--- config.mk ---
export PLATFORM = ihp-sg13g2
export DESIGN_NAME = ws2812_input_decoder_flat
export DESIGN_NICKNAME = d
export VERILOG_FILES = /design/src/rtl/ws2812_input_decoder_if.sv /design/src/rtl/ws2812_input_decoder.sv /design/src/flat_wrapper.sv
export SDC_FILE = /design/constraint.sdc
export NUM_CORES = 1
export LEC_CHECK = 0
export BUFFER_PORTS_ARGS = -buffer_cell sg13g2_buf_1
export CAP_MARGIN = 0
export CORE_MARGIN = 20
export CORE_UTILIZATION = 40
export CTS_CLUSTER_DIAMETER = 60
export DETAILED_ROUTE_END_ITERATION = 6
export PLACE_DENSITY_LB_ADDON = 0.2
export SYNTH_ARGS = -nofsm -noshare
export SYNTH_HDL_FRONTEND = slang
export SYNTH_SLANG_ARGS = --single-unit
--- constraint.sdc ---
create_clock -name clk -period 1.2 [get_ports clk]
set_input_delay 0.12 -clock clk [delete_from_list [all_inputs] [get_ports clk]]
set_output_delay 0.12 -clock clk [all_outputs]
set_load 0.03 [all_outputs]
--- src/rtl/ws2812_input_decoder_if.sv ---
// Output bundle of the WS2812 receive decoder: decoded bytes and frame events.
// master drives it (the decoder), slave consumes it.
interface ws2812_input_decoder_if;
   logic [7:0] data;
   logic       data_valid;
   logic [7:0] byte_index;
   logic       frame_end;
   logic       error;
   logic       busy;

   modport master (
      output data,
      output data_valid,
      output byte_index,
      output frame_end,
      output error,
      output busy
   );

   modport slave (
      input data,
      input data_valid,
      input byte_index,
      input frame_end,
      input error,
      input busy
   );
endinterface

--- src/rtl/ws2812_input_decoder.sv ---
// WS2812 single-wire receiver: pulse-width bit decode, MSB-first byte assembly
// and reset-gap frame detection.
module ws2812_input_decoder #(
   parameter int THRESHOLD    = 7,
   parameter int MAX_HIGH     = 24,
   parameter int RESET_CYCLES = 600
) (
   input  logic                   clk,
   input  logic                   rst,
   input  logic                   din,
   ws2812_input_decoder_if.master out_if
);

   typedef enum logic [1:0] {
      SYNC,
      IDLE,
      HIGH,
      LOW
   } state_t;

   localparam logic [15:0] THR  = 16'(THRESHOLD);
   localparam logic [15:0] MAXH = 16'(MAX_HIGH);
   localparam logic [15:0] RSTC = 16'(RESET_CYCLES);

   state_t      state_q, state_d;
   logic        s1_q, s2_q, s3_q;
   logic [15:0] cnt_q, cnt_d;
   logic [2:0]  bit_cnt_q, bit_cnt_d;
   logic [7:0]  sh_q, sh_d;
   logic [7:0]  fbc_q, fbc_d;
   logic [7:0]  data_q, data_d;
   logic        dv_q, dv_d;
   logic [7:0]  idx_q, idx_d;
   logic        fe_q, fe_d;
   logic        err_q, err_d;
   logic        busy_q, busy_d;

   logic        rise;
   logic        fall;
   logic        bit_val;
   logic [15:0] cnt_inc;
   logic [7:0]  byte_nxt;

   assign rise     = s2_q & ~s3_q;
   assign fall     = ~s2_q & s3_q;
   assign cnt_inc  = (cnt_q == 16'hFFFF) ? cnt_q : cnt_q + 16'd1;
   assign bit_val  = (cnt_q >= THR);
   assign byte_nxt = {sh_q[6:0], bit_val};

   always_comb begin
      state_d   = state_q;
      cnt_d     = cnt_q;
      bit_cnt_d = bit_cnt_q;
      sh_d      = sh_q;
      fbc_d     = fbc_q;
      data_d    = data_q;
      idx_d     = idx_q;
      dv_d      = 1'b0;
      fe_d      = 1'b0;
      err_d     = 1'b0;

      unique case (state_q)
         SYNC: begin
            // Only a full low gap proves we are between frames.
            if (s2_q) begin
               cnt_d = '0;
            end else if (cnt_q >= RSTC) begin
               cnt_d   = '0;
               state_d = IDLE;
            end else begin
               cnt_d = cnt_inc;
            end
         end
         IDLE: begin
            if (rise) begin
               cnt_d     = 16'd1;
               bit_cnt_d = '0;
               sh_d      = '0;
               fbc_d     = '0;
               state_d   = HIGH;
            end
         end
         HIGH: begin
            if (cnt_q > MAXH) begin
               err_d     = 1'b1;
               sh_d      = '0;
               bit_cnt_d = '0;
               cnt_d     = '0;
               state_d   = SYNC;
            end else if (fall) begin
               sh_d      = byte_nxt;
               bit_cnt_d = bit_cnt_q + 3'd1;
               cnt_d     = 16'd1;
               state_d   = LOW;
               if (bit_cnt_q == 3'd7) begin
                  data_d = byte_nxt;
                  dv_d   = 1'b1;
                  idx_d  = fbc_q;
                  if (fbc_q != 8'hFF) begin
                     fbc_d = fbc_q + 8'd1;
                  end
               end
            end else if (s2_q) begin
               cnt_d = cnt_inc;
            end
         end
         LOW: begin
            if (rise) begin
               cnt_d   = 16'd1;
               state_d = HIGH;
            end else if (cnt_q >= RSTC) begin
               fe_d    = 1'b1;
               cnt_d   = '0;
               state_d = IDLE;
               if (bit_cnt_q != 3'd0) begin
                  err_d     = 1'b1;
                  bit_cnt_d = '0;
                  sh_d      = '0;
               end
            end else begin
               cnt_d = cnt_inc;
            end
         end
         default: begin
            state_d = SYNC;
         end
      endcase

      busy_d = (state_d == HIGH) || (state_d == LOW);
   end

   always_ff @(posedge clk or negedge rst) begin
      if (!rst) begin
         state_q   <= SYNC;
         s1_q      <= 1'b0;
         s2_q      <= 1'b0;
         s3_q      <= 1'b0;
         cnt_q     <= '0;
         bit_cnt_q <= '0;
         sh_q      <= '0;
         fbc_q     <= '0;
         data_q    <= '0;
         dv_q      <= 1'b0;
         idx_q     <= '0;
         fe_q      <= 1'b0;
         err_q     <= 1'b0;
         busy_q    <= 1'b0;
      end else begin
         state_q   <= state_d;
         s1_q      <= din;
         s2_q      <= s1_q;
         s3_q      <= s2_q;
         cnt_q     <= cnt_d;
         bit_cnt_q <= bit_cnt_d;
         sh_q      <= sh_d;
         fbc_q     <= fbc_d;
         data_q    <= data_d;
         dv_q      <= dv_d;
         idx_q     <= idx_d;
         fe_q      <= fe_d;
         err_q     <= err_d;
         busy_q    <= busy_d;
      end
   end

   assign out_if.data       = data_q;
   assign out_if.data_valid = dv_q;
   assign out_if.byte_index = idx_q;
   assign out_if.frame_end  = fe_q;
   assign out_if.error      = err_q;
   assign out_if.busy       = busy_q;

endmodule
--- src/flat_wrapper.sv ---
// flat-port wrapper written by rule: the top's interface ports become plain ports
module ws2812_input_decoder_flat 
#(
   parameter int THRESHOLD    = 7,
   parameter int MAX_HIGH     = 24,
   parameter int RESET_CYCLES = 600
)
  (clk, rst, din, out_if_data, out_if_data_valid, out_if_byte_index, out_if_frame_end, out_if_error, out_if_busy);
  ws2812_input_decoder_if out_if_i ();
  input  logic clk;
  input  logic rst;
  input  logic din;
  output wire logic [$bits(out_if_i.data)-1:0] out_if_data;
  output wire logic [$bits(out_if_i.data_valid)-1:0] out_if_data_valid;
  output wire logic [$bits(out_if_i.byte_index)-1:0] out_if_byte_index;
  output wire logic [$bits(out_if_i.frame_end)-1:0] out_if_frame_end;
  output wire logic [$bits(out_if_i.error)-1:0] out_if_error;
  output wire logic [$bits(out_if_i.busy)-1:0] out_if_busy;
  assign out_if_data = out_if_i.data;
  assign out_if_data_valid = out_if_i.data_valid;
  assign out_if_byte_index = out_if_i.byte_index;
  assign out_if_frame_end = out_if_i.frame_end;
  assign out_if_error = out_if_i.error;
  assign out_if_busy = out_if_i.busy;
  ws2812_input_decoder #(.THRESHOLD(THRESHOLD), .MAX_HIGH(MAX_HIGH), .RESET_CYCLES(RESET_CYCLES)) u_core (.clk(clk), .rst(rst), .din(din), .out_if(out_if_i));
endmodule
Word-level counts from Yosys, hierarchy flattened
Index checks and enable logic that the tools add are counted.
W data, S select, Z words.
{"block": "op_classes", "addsub": 3, "n_lt_le_gt_ge": 3, "n_mux": 47, "eq_ne": 18, "bitwise": 5, "reduce_logical": 9}
{"operator": "$mux W16", "n": 8}
{"operator": "$pmux W16 S4", "n": 1}
{"operator": "$mux W8", "n": 5}
{"operator": "$mux W7", "n": 5}
{"operator": "$pmux W7 S3", "n": 1}
{"operator": "$mux W3", "n": 6}
{"operator": "$add A16 B1 Y16 const B", "n": 1}
{"operator": "$eq A16 B16 Y1 const B", "n": 1}
{"operator": "$ge A16 B10 Y1 const B", "n": 1}
{"operator": "$ge A16 B3 Y1 const B", "n": 1}
{"operator": "$gt A16 B5 Y1 const B", "n": 1}
{"operator": "$pmux W8 S2", "n": 1}
{"operator": "$mux W2", "n": 6}
{"operator": "$ne A2 B1 Y1 const B", "n": 6}
{"operator": "$reduce_and A6 Y1", "n": 2}
{"operator": "$mux W1", "n": 11}
{"operator": "$pmux W3 S3", "n": 1}
{"operator": "$add A8 B1 Y8 const B", "n": 1}
{"operator": "$eq A2 B2 Y1 const B", "n": 4}
{"operator": "$ne A8 B8 Y1 const B", "n": 1}
{"operator": "$pmux W2 S4", "n": 1}
{"operator": "$reduce_bool A3 Y1", "n": 2}
{"operator": "$ne A2 B2 Y1 const B", "n": 2}
{"operator": "$ne A4 B1 Y1 const B", "n": 1}
{"operator": "other kinds (12)", "n": 15}
{"block": "word_totals", "ff_bits": 59, "out_inout_bits": 20, "inputBits": 3}

Longest topological paths before layout
Gate-level depths: netlist of run 1.
{"block": "logic_depth", "ltp_word": 7, "depth_mapped": 8}

Least setup slack after synthesis of run 1
No wires, ideal clock.
{"block": "synth_path", "path_kind": "register to register", "startpoint": "register, netlist name u_core.out_if.busy", "endpoint": "register u_core.cnt_q[1]", "path_buffers": 0, "t_required_ns": 1.073, "path_slack_ns": -0.052, "t_arrival_ns": 1.125, "path_stages_with_launch": 7, "period_less_slack_ns": 1.252, "cell_sequence": "dfrbpq_1 > nor2b_2 > and4_1 > nand2_2 > o21ai_1 > nand2b_2 > o21ai_1"}
{"item": "end signal: assignment", "line_no": "ws2812_input_decoder.sv:153", "rtl": "cnt_q <= cnt_d;"}
{"item": "end: declaration", "line_no": "ws2812_input_decoder.sv:27", "rtl": "logic [15:0] cnt_q, cnt_d;"}

==> impl_metrics.toml, run 1 <==
[status]
status = "complete, no violations"

[timing]
clock_skew_ns = 0.00347
max_freq_ghz = 0.837
number_of_max_fanout_violations_in_the_final_report = 0
setup_viol = 0
fin_crit_ns = 1.20
worst_slew_margin_rel_pct = 91.0
timing.setup.tns_ns = 0
report.final.slew_viol_count = 0
holdWs_ns = 0.202
grt_setup_unrepaired = "true"
tightest_slew_ns = 0.227
final_min_period_over_clock_period_pct = 99.6
hold_violations = 0

[cts]
clk-insertion-delay-late_ns = 0.23
cts_tree = "built"
clk_transition_reported_paths_ns = 0.05
ctsRootBufferMaster = "buf_4"
htree_num_levels = 3
clock_sinks = 52
cts_inserted_buffers = 9
ctsLongestPathBuffers = 2

[die]
die_w_um = 146
floorplan.io_pins = 23
tapcell.inserted = 0
dieArea_mm2 = 0.0214
floorplan.initialDensity_pct = 41.8
core_area_mm2 = 0.0108
std_cell_rows = 27
die_h_um = 146

[worst_setup_path]
worstReg2RegEnd = "u_core.bit_cnt_q[0]$_DFFE_PN0P_"
crit-reg2reg-launch = "u_core.out_if.busy$_DFF_PN0_"
cp_data_arrival_time_ns = 1.31
crit_path_max_fanout = 8
worst_setup_path_start_kind = "register"
worst_r2r_path_depth = 8
setup.reg_to_reg.worst_slack_ns = 0.005
worstSetupPathType = "register to register"
required_ns = 1.32
endpoint_kind = "register"

[worst_hold_path]
hp-start = "u_core.s1_q$_DFF_PN0_"
worstHoldEndpoint = "u_core.s2_q$_DFF_PN0_"
hold-path-cell-count = 0
min-delay-path-class = "register to register"

[power_and_ir_drop]
vdd.ir_drop.worst_v = 0.0115
pwr_density_cell_mw_per_mm2 = 575
power_leakage_nw = 366
total_power_w = 0.00308

[placed_design]
io_buffers = 22
detailedPlacementHpwl_um = 5580
gp_congestion = 0.475

[cells_and_area]
share_of_cells_above_drive_strength_1_pct = 16.2
fin_nets = 335
antenna-diode-count = 0
fin_util_pct = 49.4
multi_input_area_mm2 = 0.00184
area_growth_pct = 18.1
fillCellCount = 633
seqCellArea_mm2 = 0.00256

[logic_synthesis]
synthesis.yosys.warnings = 1
netlist.top_cell.by_area = "dfrbpq_1"
netlist_area_mm2 = 0.00453
synth-seq-area-share_pct = 56.3
post_synth_num_cell_types = 35
synth.top_cell.area_share_pct = 56.3
number_of_nets_in_the_synthesized_netlist = 248
post_synth_inst_count = 245
avg_synthesized_cell_area_um2 = 18.5
synth_area_leaders = "dfrbpq_1, mux2_1, o21ai_1, a21oi_1, nand2_1"
yosys_register_bits = 52

[drt]
vias_after_detailed_routing = 1982
detail_route.vias_per_cell = 5.93
drcViolationCount = 0
detail-route-antenna-nets = 0
drt-wirelength-per-cell_um = 22.5
drt-initial-drc-count = 102
routed_wire_length_um = 7520
drt_pre_antenna_iters = 4

[global_route]
grt_first_pass_wirelength_um = 11800
grt_max_degree = 9
initial_antenna_violation_count = 0
grt-ovfl-total = 0
track_usage_pct = 4.89
via_count_of_the_first_global_routing_pass = 1950

[run]
max_cap_viol_count = 0
## Yosys cell counts
cell and n:
nor2_1 11, nor3_2 1, nand2_2 2, buf_2 6
a21oi_1 17, or2_2 1, xnor2_1 2, nor3_1 6
nand2b_1 6, and2_1 11, o21ai_1 26, and4_1 4
a221oi_1 2, nand3b_1 1, nor2_2 1, or2_1 5
a21oi_2 1, nor2b_2 2, buf_1 1, nor4_2 1
nand3_1 9, nand2_1 15, a21o_1 5, nand2b_2 2
and3_2 2, or3_1 2, nand4_1 1, nor2b_1 3
mux2_1 18, buf_4 2, xor2_1 3, a22oi_1 7
inv_1 16, nor4_1 1, dfrbpq_1 52
## what timing repair did
| item | 4_1_cts | 5_1_grt |
|---|---|---|
| pin swaps | 6 | 14 |
| setup endpoints to repair | 9 | 40 |
| resized for setup | 2 | 18 |
| hold buffers | 1 | 0 |
| setup buffers | 5 | 7 |
| endpoints found under the hold margin | 1 | 0 |
## critical path, cell delays in order, from the launching register on
cell and delay [ns]:
dfrbpq_2 0.19, buf_2 0.10, inv_1 0.05, nor4_1 0.21
and2_1 0.14, a21o_1 0.07, nand2b_1 0.09, buf_8 0.09
mux2_1 0.15
## logic make-up (layout without fill, tap and decap cells)
| family | after synthesis | count (layout) | share of synthesized area [%] |
|---|---|---|---|
| DFF | 52 | 52 | 56.3 |
| muxes | 18 | 18 | 7.21 |
| xor gates and xnor gates | 5 | 5 | 1.60 |
| and+or+nand+nor | 87 | 87 | 18.4 |
| buffers and inverters | 25 | 114 | 3.93 |
| AOI/OAI and AO/OA | 58 | 58 | 12.7 |
## power breakdown
group / internal, W / switching [W]
Clock: 0.000286 / 0.000357
Sequential: 0.00234 / 0.00000451
Combinational: 0.0000334 / 0.0000515
## sequential cells by signal, summed over array words and instances (netlist names)
| register | cells |
|---|---|
| u_core.cnt_q | 10 |
| u_core.fbc_q | 8 |
| u_core.out_if.byte_index | 8 |
| u_core.out_if.data | 8 |
| u_core.sh_q | 7 |
| u_core.bit_cnt_q | 3 |
| u_core.out_if.busy | 1 |
| u_core.out_if.data_valid | 1 |
| u_core.out_if.error | 1 |
| u_core.out_if.frame_end | 1 |
| u_core.s1_q | 1 |
| u_core.s2_q | 1 |
| u_core.s3_q | 1 |
| u_core.state_q | 1 |
## per-layer routing
metal	routed length [um]	GRT usage [%]	up-vias
Metal3	3260	7.72	55
Metal4	270	0.0216	2
Metal2	3960	12.4	859
Metal5	29	0	-
Metal1	-	-	1066
## area by class of cell
cell class	instances	share of cell area, %
Multi-Input combinational cell	168	34.4
Clock inverter	4	0.407
Inverter	16	1.63
Timing Repair Buffer	85	13.3
Clock buffer	9	2.44
Sequential cell	52	47.8
## layout by cell type, fill, tap and decap left out
cell type	netlist	layout
or3_1	2	2
buf_4	2	13
nor2_2	1	2
dlygate4sd3_1	0	1
nor2b_1	3	3
buf_2	6	12
inv_1	16	20
and2_1	11	11
nor4_1	1	1
xnor2_1	2	2
or2_1	5	4
a221oi_1	2	2
dfrbpq_1	52	46
xor2_1	3	3
nor2b_2	2	2
or2_2	1	2
nand3b_1	1	1
nor3_1	6	5
nand2_2	2	3
a22oi_1	7	7
nand4_1	1	1
a21oi_1	17	15
nor3_2	1	2
nor4_2	1	1
nand2b_2	2	4
dfrbpq_2	0	6
nand2_1	15	14
nand2b_1	6	4
buf_8	0	2
nand3_1	9	9
nor2_1	11	10
o21ai_1	26	26
and3_2	2	2
and4_1	4	4
a21o_1	5	5
mux2_1	18	18
a21oi_2	1	3
buf_1	1	66
## through the flow
| stage | setup WS [ns] | cells | instance area, um2 |
|---|---|---|---|
| floorplan | 0.0111 | 245 | 4530 |
| global placement | 0.0194 | 309 | 5030 |
| detailed placement | -0.0124 | 309 | 5030 |
| CTS | 0.00145 | 328 | 5240 |
| global route | -0.0694 | 334 | 5350 |
| finish | 0.00483 | 334 | 5350 |
## how the worst max path moves through the flow
stage / start / endpoint / slack, ns / cells after the start
after detailed placement: u_core.out_if.busy$_DFF_PN0_ / u_core.cnt_q[3]$_DFFE_PN0P_ / -0.01 / 6
after global routing: u_core.cnt_q[7]$_DFFE_PN0P_ / u_core.cnt_q[3]$_DFFE_PN0P_ / -0.07 / 7
after CTS: u_core.cnt_q[8]$_DFFE_PN0P_ / u_core.bit_cnt_q[2]$_DFFE_PN0P_ / 0.001 / 7
after global placement: u_core.cnt_q[7]$_DFFE_PN0P_ / u_core.cnt_q[3]$_DFFE_PN0P_ / 0.02 / 7
final: u_core.out_if.busy$_DFF_PN0_ / u_core.bit_cnt_q[0]$_DFFE_PN0P_ / 0.005 / 8
after floorplan: u_core.out_if.busy$_DFF_PN0_ / u_core.cnt_q[1]$_DFFE_PN0P_ / 0.01 / 6
No activity file was read; power rests on OpenSTA's default activity.
==> inputs of run 2 (changes only) <==
Settings changed: CORE_ASPECT_RATIO set to 1.5, SETUP_SLACK_MARGIN set to 0.05.
==> run 2 against run 1 <==
The run now ends with negative setup slack unresolved; combinational power up 21%; fmax down 1.7%; worst hold slack worse by 0.0037 ns; die area up 0.82%; core utilization up 4.8 points; highest routed layer is now Metal4; critical path depth unchanged; largest power group unchanged; wire length up 1.6%; final cell count up 6.3%; global-route usage about the same.
==> impl_metrics.toml, run 2 (synthesis results as in run 1) <==
[global_route]
track_usage_pct = 4.90
grt-ovfl-total = 0
via_count_of_the_first_global_routing_pass = 1961
grt_first_pass_wirelength_um = 11800
initial_antenna_violation_count = 0
grt_max_degree = 9

[drt]
drcViolationCount = 0
detail-route-antenna-nets = 0
detail_route.vias_per_cell = 5.68
drt-initial-drc-count = 122
drt_pre_antenna_iters = 4
drt-wirelength-per-cell_um = 21.5
vias_after_detailed_routing = 2018
routed_wire_length_um = 7640

[worst_setup_path]
worst_setup_path_start_kind = "register"
cp_data_arrival_time_ns = 1.34
crit-reg2reg-launch = "u_core.cnt_q[8]$_DFFE_PN0P_"
worstSetupPathType = "register to register"
setup.reg_to_reg.worst_slack_ns = -0.02
endpoint = "u_core.sh_q[6]$_DFFE_PN0P_"
worst_r2r_path_depth = 8
required_ns = 1.32
critical_path.cell_chain = "nor3_2 > nand3_1 > nand2b_2 > buf_1 > a21o_1 > nand2b_1 > buf_8 > mux2_1"
critical_path.slowest_cell = "dfrbpq_2"
cp-startpoint = "u_core.cnt_q[8]$_DFFE_PN0P_"
crit_path_max_fanout = 8
worstReg2RegEnd = "u_core.sh_q[6]$_DFFE_PN0P_"
endpoint_kind = "register"
critical-path-max-stage-delay_ns = 0.20

[worst_hold_path]
hp-start = "u_core.s1_q$_DFF_PN0_"
min-delay-path-class = "register to register"

[cells_and_area]
share_of_cells_above_drive_strength_1_pct = 23.1
layout.cell_area.non_filler_mm2 = 0.00585
fillCellCount = 610
most_common_cell_after_layout_fill_and_taps_aside = "buf_1"
largest_register_ff_count = 10
fin_util_pct = 54.2
antenna-diode-count = 0
area_growth_pct = 29.1
commonest_cells_after_routing_fill_and_taps_aside = "buf_1, dfrbpq_1, o21ai_1"
largest_register = "u_core.cnt_q"
stdcell_count = 355
fin_nets = 353

[die]
floorplan.initialDensity_pct = 42.0
dieArea_mm2 = 0.0216
floorplan.io_pins = 23
die_w_um = 127
core_area_mm2 = 0.0108
std_cell_rows = 33
tapcell.inserted = 0
die_h_um = 170

[cts]
cts_tree = "built"
ctsRootBufferMaster = "buf_4"
htree_num_levels = 3
ctsLongestPathBuffers = 2
clock_sinks = 52
cts_inserted_buffers = 9
clk_transition_reported_paths_ns = 0.05
clk-insertion-delay-late_ns = 0.24

[power_and_ir_drop]
pwr_density_cell_mw_per_mm2 = 538
vdd.ir_drop.worst_v = 0.00352
total_power_w = 0.00315
power_leakage_nw = 343

[timing]
fin_crit_ns = 1.22
clock_skew_ns = 0.00618
max_freq_ghz = 0.822
number_of_max_fanout_violations_in_the_final_report = 0
report.final.slew_viol_count = 0
setup_viol = 8
fin_ws_ns = -0.0161
worst_slew_margin_rel_pct = 91.2
grt_setup_unrepaired = "true"
final_min_period_over_clock_period_pct = 101
hold_violations = 0
tightest_slew_ns = 0.220

[run]
max_cap_viol_count = 0

[placed_design]
placed_area_mm2 = 0.00513
io_buffers = 22
gp_congestion = 0.469
dp_cells = 319
detailedPlacementHpwl_um = 5690

[status]
violated_checks = "negative setup slack"
status = "complete, but fails checks"
-- run 2: changes by cell type in the layout (fill, tap and decap cells not counted), sizes merged --
cell,change
buf,+21
-- run 2: stage by stage --
step / hold WS [ns] / worst slack [ns] / TNS, ns
after floorplan: 0.152 / 0.0345 / 0
after global placement: 0.184 / -0.0121 / -0.0121
after detailed placement: 0.186 / -0.0184 / -0.0273
after CTS: 0.200 / 0.0170 / 0
after global routing: 0.209 / -0.0798 / -0.740
final: 0.198 / -0.0161 / -0.0907
-- run 2: area by class of cell --
cell class	instances	area [um2]	share of cell area, %
Inverter	16	92.5	1.58
Sequential cell	52	2570	43.9
Multi-Input combinational cell	168	1920	32.8
Clock inverter	4	21.8	0.372
Clock buffer	12	152	2.61
Timing Repair Buffer	103	1100	18.8
-- run 2: report_power, final --
part,internal (W),switching (W)
Combinational,0.0000483,0.0000548
Clock,0.000314,0.000376
Sequential,0.00234,0.00000711
-- run 2: how the worst min path moves through the flow --
stage | end | cells after the start
3_3_place_gp | u_core.s2_q$_DFF_PN0_ | 0
2_1_floorplan | u_core.s1_q$_DFF_PN0_ | 0
4_1_cts | u_core.s2_q$_DFF_PN0_ | 0
3_5_place_dp | u_core.s2_q$_DFF_PN0_ | 0
6_report | u_core.s2_q$_DFF_PN0_ | 0
5_1_grt | u_core.s2_q$_DFF_PN0_ | 0
-- run 2: what timing repair did --
action / 4_1_cts / 5_1_grt
pin swaps: 15 / 17
endpoints found under the hold margin: 1 / 0
gates resized for setup: 10 / 54
setup buffers: 7 / 13
setup endpoints to repair: 41 / 45
hold buffers: 1 / 0
-- run 2: worst max-delay path: cells and delay by family (launching register included) --
family,cells,cell delay (ns)
compound gates,1,0.11
simple gates,4,0.49
mux,1,0.13
buf+inv,2,0.18
flops,1,0.20
-- run 2: layer usage --
| metal | GRT usage (%) | share of wire [%] | vias to the layer above | wire, um |
|---|---|---|---|---|
| Metal5 | 0 | 0 | - | 0 |
| Metal2 | 13.9 | 59 | 866 | 4540 |
| Metal1 | - | - | 1115 | - |
| Metal3 | 6.54 | 38 | 37 | 2890 |
| Metal4 | 0.0655 | 2.7 | 0 | 209 |
==> inputs of run 3 (changes only) <==
Settings changed: CTS_BUF_LIST set to sg13g2_buf_4 sg13g2_buf_8.
==> run 3 against run 2 <==
The flow still finishes with violations (negative setup slack); die area stayed put; register-to-register slack about the same; sequential power about the same; total power shrank 0.74%; flip-flop and latch count did not move; clock skew shrank 0.0022 ns; cell area fell by 0.37%; core utilization shrank 0.20 points; fmax up 0.93%; combinational power about the same.
==> impl_metrics.toml, run 3 (synthesis results as in run 1) <==
[global_route]
grt_util_metal4_pct = 0.0655
grt_first_pass_wirelength_um = 11800
global_route_track_usage_on_metal2_pct = 13.9
track_usage_pct = 4.90
global_route_metal3_utilization_pct = 6.54
global_route.peak_usage_layer = "Metal2"
grt_max_degree = 9
grt-ovfl-total = 0
via_count_of_the_first_global_routing_pass = 1961
initial_antenna_violation_count = 0

[die]
core_area_mm2 = 0.0108
die_h_um = 170
die_w_um = 127
floorplan.io_pins = 23
std_cell_rows = 33
tapcell.inserted = 0
floorplan.initialDensity_pct = 42.0
dieArea_mm2 = 0.0216

[drt]
detail_route.vias_per_cell = 5.65
wl_metal4_um = 322
metal3RoutedLength_um = 2880
vias_after_detailed_routing = 1994
routed_wire_length_um = 7580
drt-wirelength-per-cell_um = 21.5
route.layer.metal2.wl_um = 4370
detail-route-antenna-nets = 0
drcViolationCount = 0
drt-initial-drc-count = 129
drt_pre_antenna_iters = 4

[timing]
report.final.slew_viol_count = 0
clock_skew_ns = 0.00394
max_freq_ghz = 0.830
hold_violations = 0
setup_viol = 5
final_min_period_over_clock_period_pct = 100
fin_ws_ns = -0.00495
number_of_max_fanout_violations_in_the_final_report = 0
holdWs_ns = 0.198
tightest_slew_ns = 0.219
worst_slew_margin_rel_pct = 91.2
grt_setup_unrepaired = "true"
fin_crit_ns = 1.20

[cells_and_area]
largest_register = "u_core.cnt_q"
commonest_cells_after_routing_fill_and_taps_aside = "buf_1, dfrbpq_1, o21ai_1"
seqCellArea_mm2 = 0.00256
largest_register_ff_count = 10
share_of_cells_above_drive_strength_1_pct = 22.9
fin_nets = 351
most_common_cell_after_layout_fill_and_taps_aside = "buf_1"
area_growth_pct = 28.6
antenna-diode-count = 0
fillCellCount = 606
fin_util_pct = 54.0
multi_input_area_mm2 = 0.00192

[worst_hold_path]
worstHoldEndpoint = "u_core.s2_q$_DFF_PN0_"
hp-start = "u_core.s1_q$_DFF_PN0_"
min-delay-path-class = "register to register"
hold-path-cell-count = 0

[cts]
ctsRootBufferMaster = "buf_4"
clk_transition_reported_paths_ns = 0.05
clk-insertion-delay-late_ns = 0.23
cts_inserted_buffers = 9
htree_num_levels = 3
cts_tree = "built"
ctsLongestPathBuffers = 2
clock_sinks = 52

[power_and_ir_drop]
vdd.ir_drop.worst_v = 0.00375
power_leakage_nw = 345
pwr_density_cell_mw_per_mm2 = 536

[worst_setup_path]
crit_path_max_fanout = 8
worst_setup_path_start_kind = "register"
worstReg2RegEnd = "u_core.sh_q[2]$_DFFE_PN0P_"
critical_path.cell_chain = "nor3_2 > nand3_1 > nand2b_2 > buf_1 > a21o_1 > nand2b_1 > buf_8 > mux2_1"
cp.buffers_inverters = 2
critical_path.slowest_cell = "dfrbpq_2"
worst_path_dominant_cell_family = "simple AND/OR/NAND/NOR gates"
endpoint_kind = "register"
worstSetupPathType = "register to register"
worst_r2r_path_depth = 8
cp_data_arrival_time_ns = 1.32
critical-path-max-stage-delay_ns = 0.20
setup.reg_to_reg.worst_slack_ns = -0.005
required_ns = 1.32
crit-reg2reg-launch = "u_core.cnt_q[8]$_DFFE_PN0P_"

[placed_design]
detailedPlacementHpwl_um = 5690
io_buffers = 22
gp_congestion = 0.469

[run]
max_cap_viol_count = 0

[status]
status = "complete, but fails checks"
violated_checks = "negative setup slack"
[run 3: stage by stage]
step                      area, um2  total power, W  setup TNS, ns  setup WS, ns  cells
after floorplan                4560         0.00241              0        0.0345    245
after global placement         5130         0.00246        -0.0121       -0.0121    319
after detailed placement       5130         0.00246        -0.0273       -0.0184    319
after CTS                      5410         0.00312              0        0.0170    343
after global routing           5820         0.00321         -0.696       -0.0792    353
final                          5820         0.00312        -0.0130      -0.00495    353
[run 3: worst max path at each step]
stage,from,to,slack (ns),cells past startpoint
2_1_floorplan,u_core.out_if.busy$_DFF_PN0_,u_core.cnt_q[1]$_DFFE_PN0P_,0.03,6
3_3_place_gp,u_core.cnt_q[0]$_DFFE_PN0P_,u_core.bit_cnt_q[2]$_DFFE_PN0P_,-0.01,7
3_5_place_dp,u_core.cnt_q[7]$_DFFE_PN0P_,u_core.bit_cnt_q[2]$_DFFE_PN0P_,-0.02,7
4_1_cts,u_core.cnt_q[8]$_DFFE_PN0P_,u_core.bit_cnt_q[2]$_DFFE_PN0P_,0.02,7
5_1_grt,u_core.cnt_q[8]$_DFFE_PN0P_,u_core.sh_q[6]$_DFFE_PN0P_,-0.08,8
6_report,u_core.cnt_q[8]$_DFFE_PN0P_,u_core.sh_q[2]$_DFFE_PN0P_,-0.005,8
[run 3: timing repair]
action | CTS | global route
pin swaps | 15 | 13
gates resized for setup | 10 | 53
endpoints found under the hold margin | 1 | 0
setup buffers | 7 | 11
setup endpoints to repair | 41 | 45
hold buffers | 1 | 0
[run 3: where the power goes]
part / internal, W / total, W / switching [W]
sequential: 0.00234 / 0.00235 / 0.00000708
combinational: 0.0000483 / 0.000102 / 0.0000539
clock: 0.000294 / 0.000668 / 0.000374
total: 0.00269 / 0.00312 / 0.000435
[run 3: layout make-up]
class | count | area share, %
inverter | 16 | 1.59
clock inverter | 7 | 0.654
clock buffer | 9 | 2.24
sequential | 52 | 44.0
timing repair buffer | 101 | 18.6
multi-input combinational | 168 | 32.9
[run 3: worst reg2reg max path: stages (launching register included)]
cell and delay [ns]:
dfrbpq_2 0.20, nor3_2 0.12, nand3_1 0.11, nand2b_2 0.14, buf_1 0.08, a21o_1 0.11
nand2b_1 0.11, buf_8 0.10, mux2_1 0.13
[run 3: metal layers]
metal	part of all wire [%]	up-vias
Metal3	38	52
Metal2	58	832
Metal4	4.2	0
Metal5	0	-
Metal1	-	1110
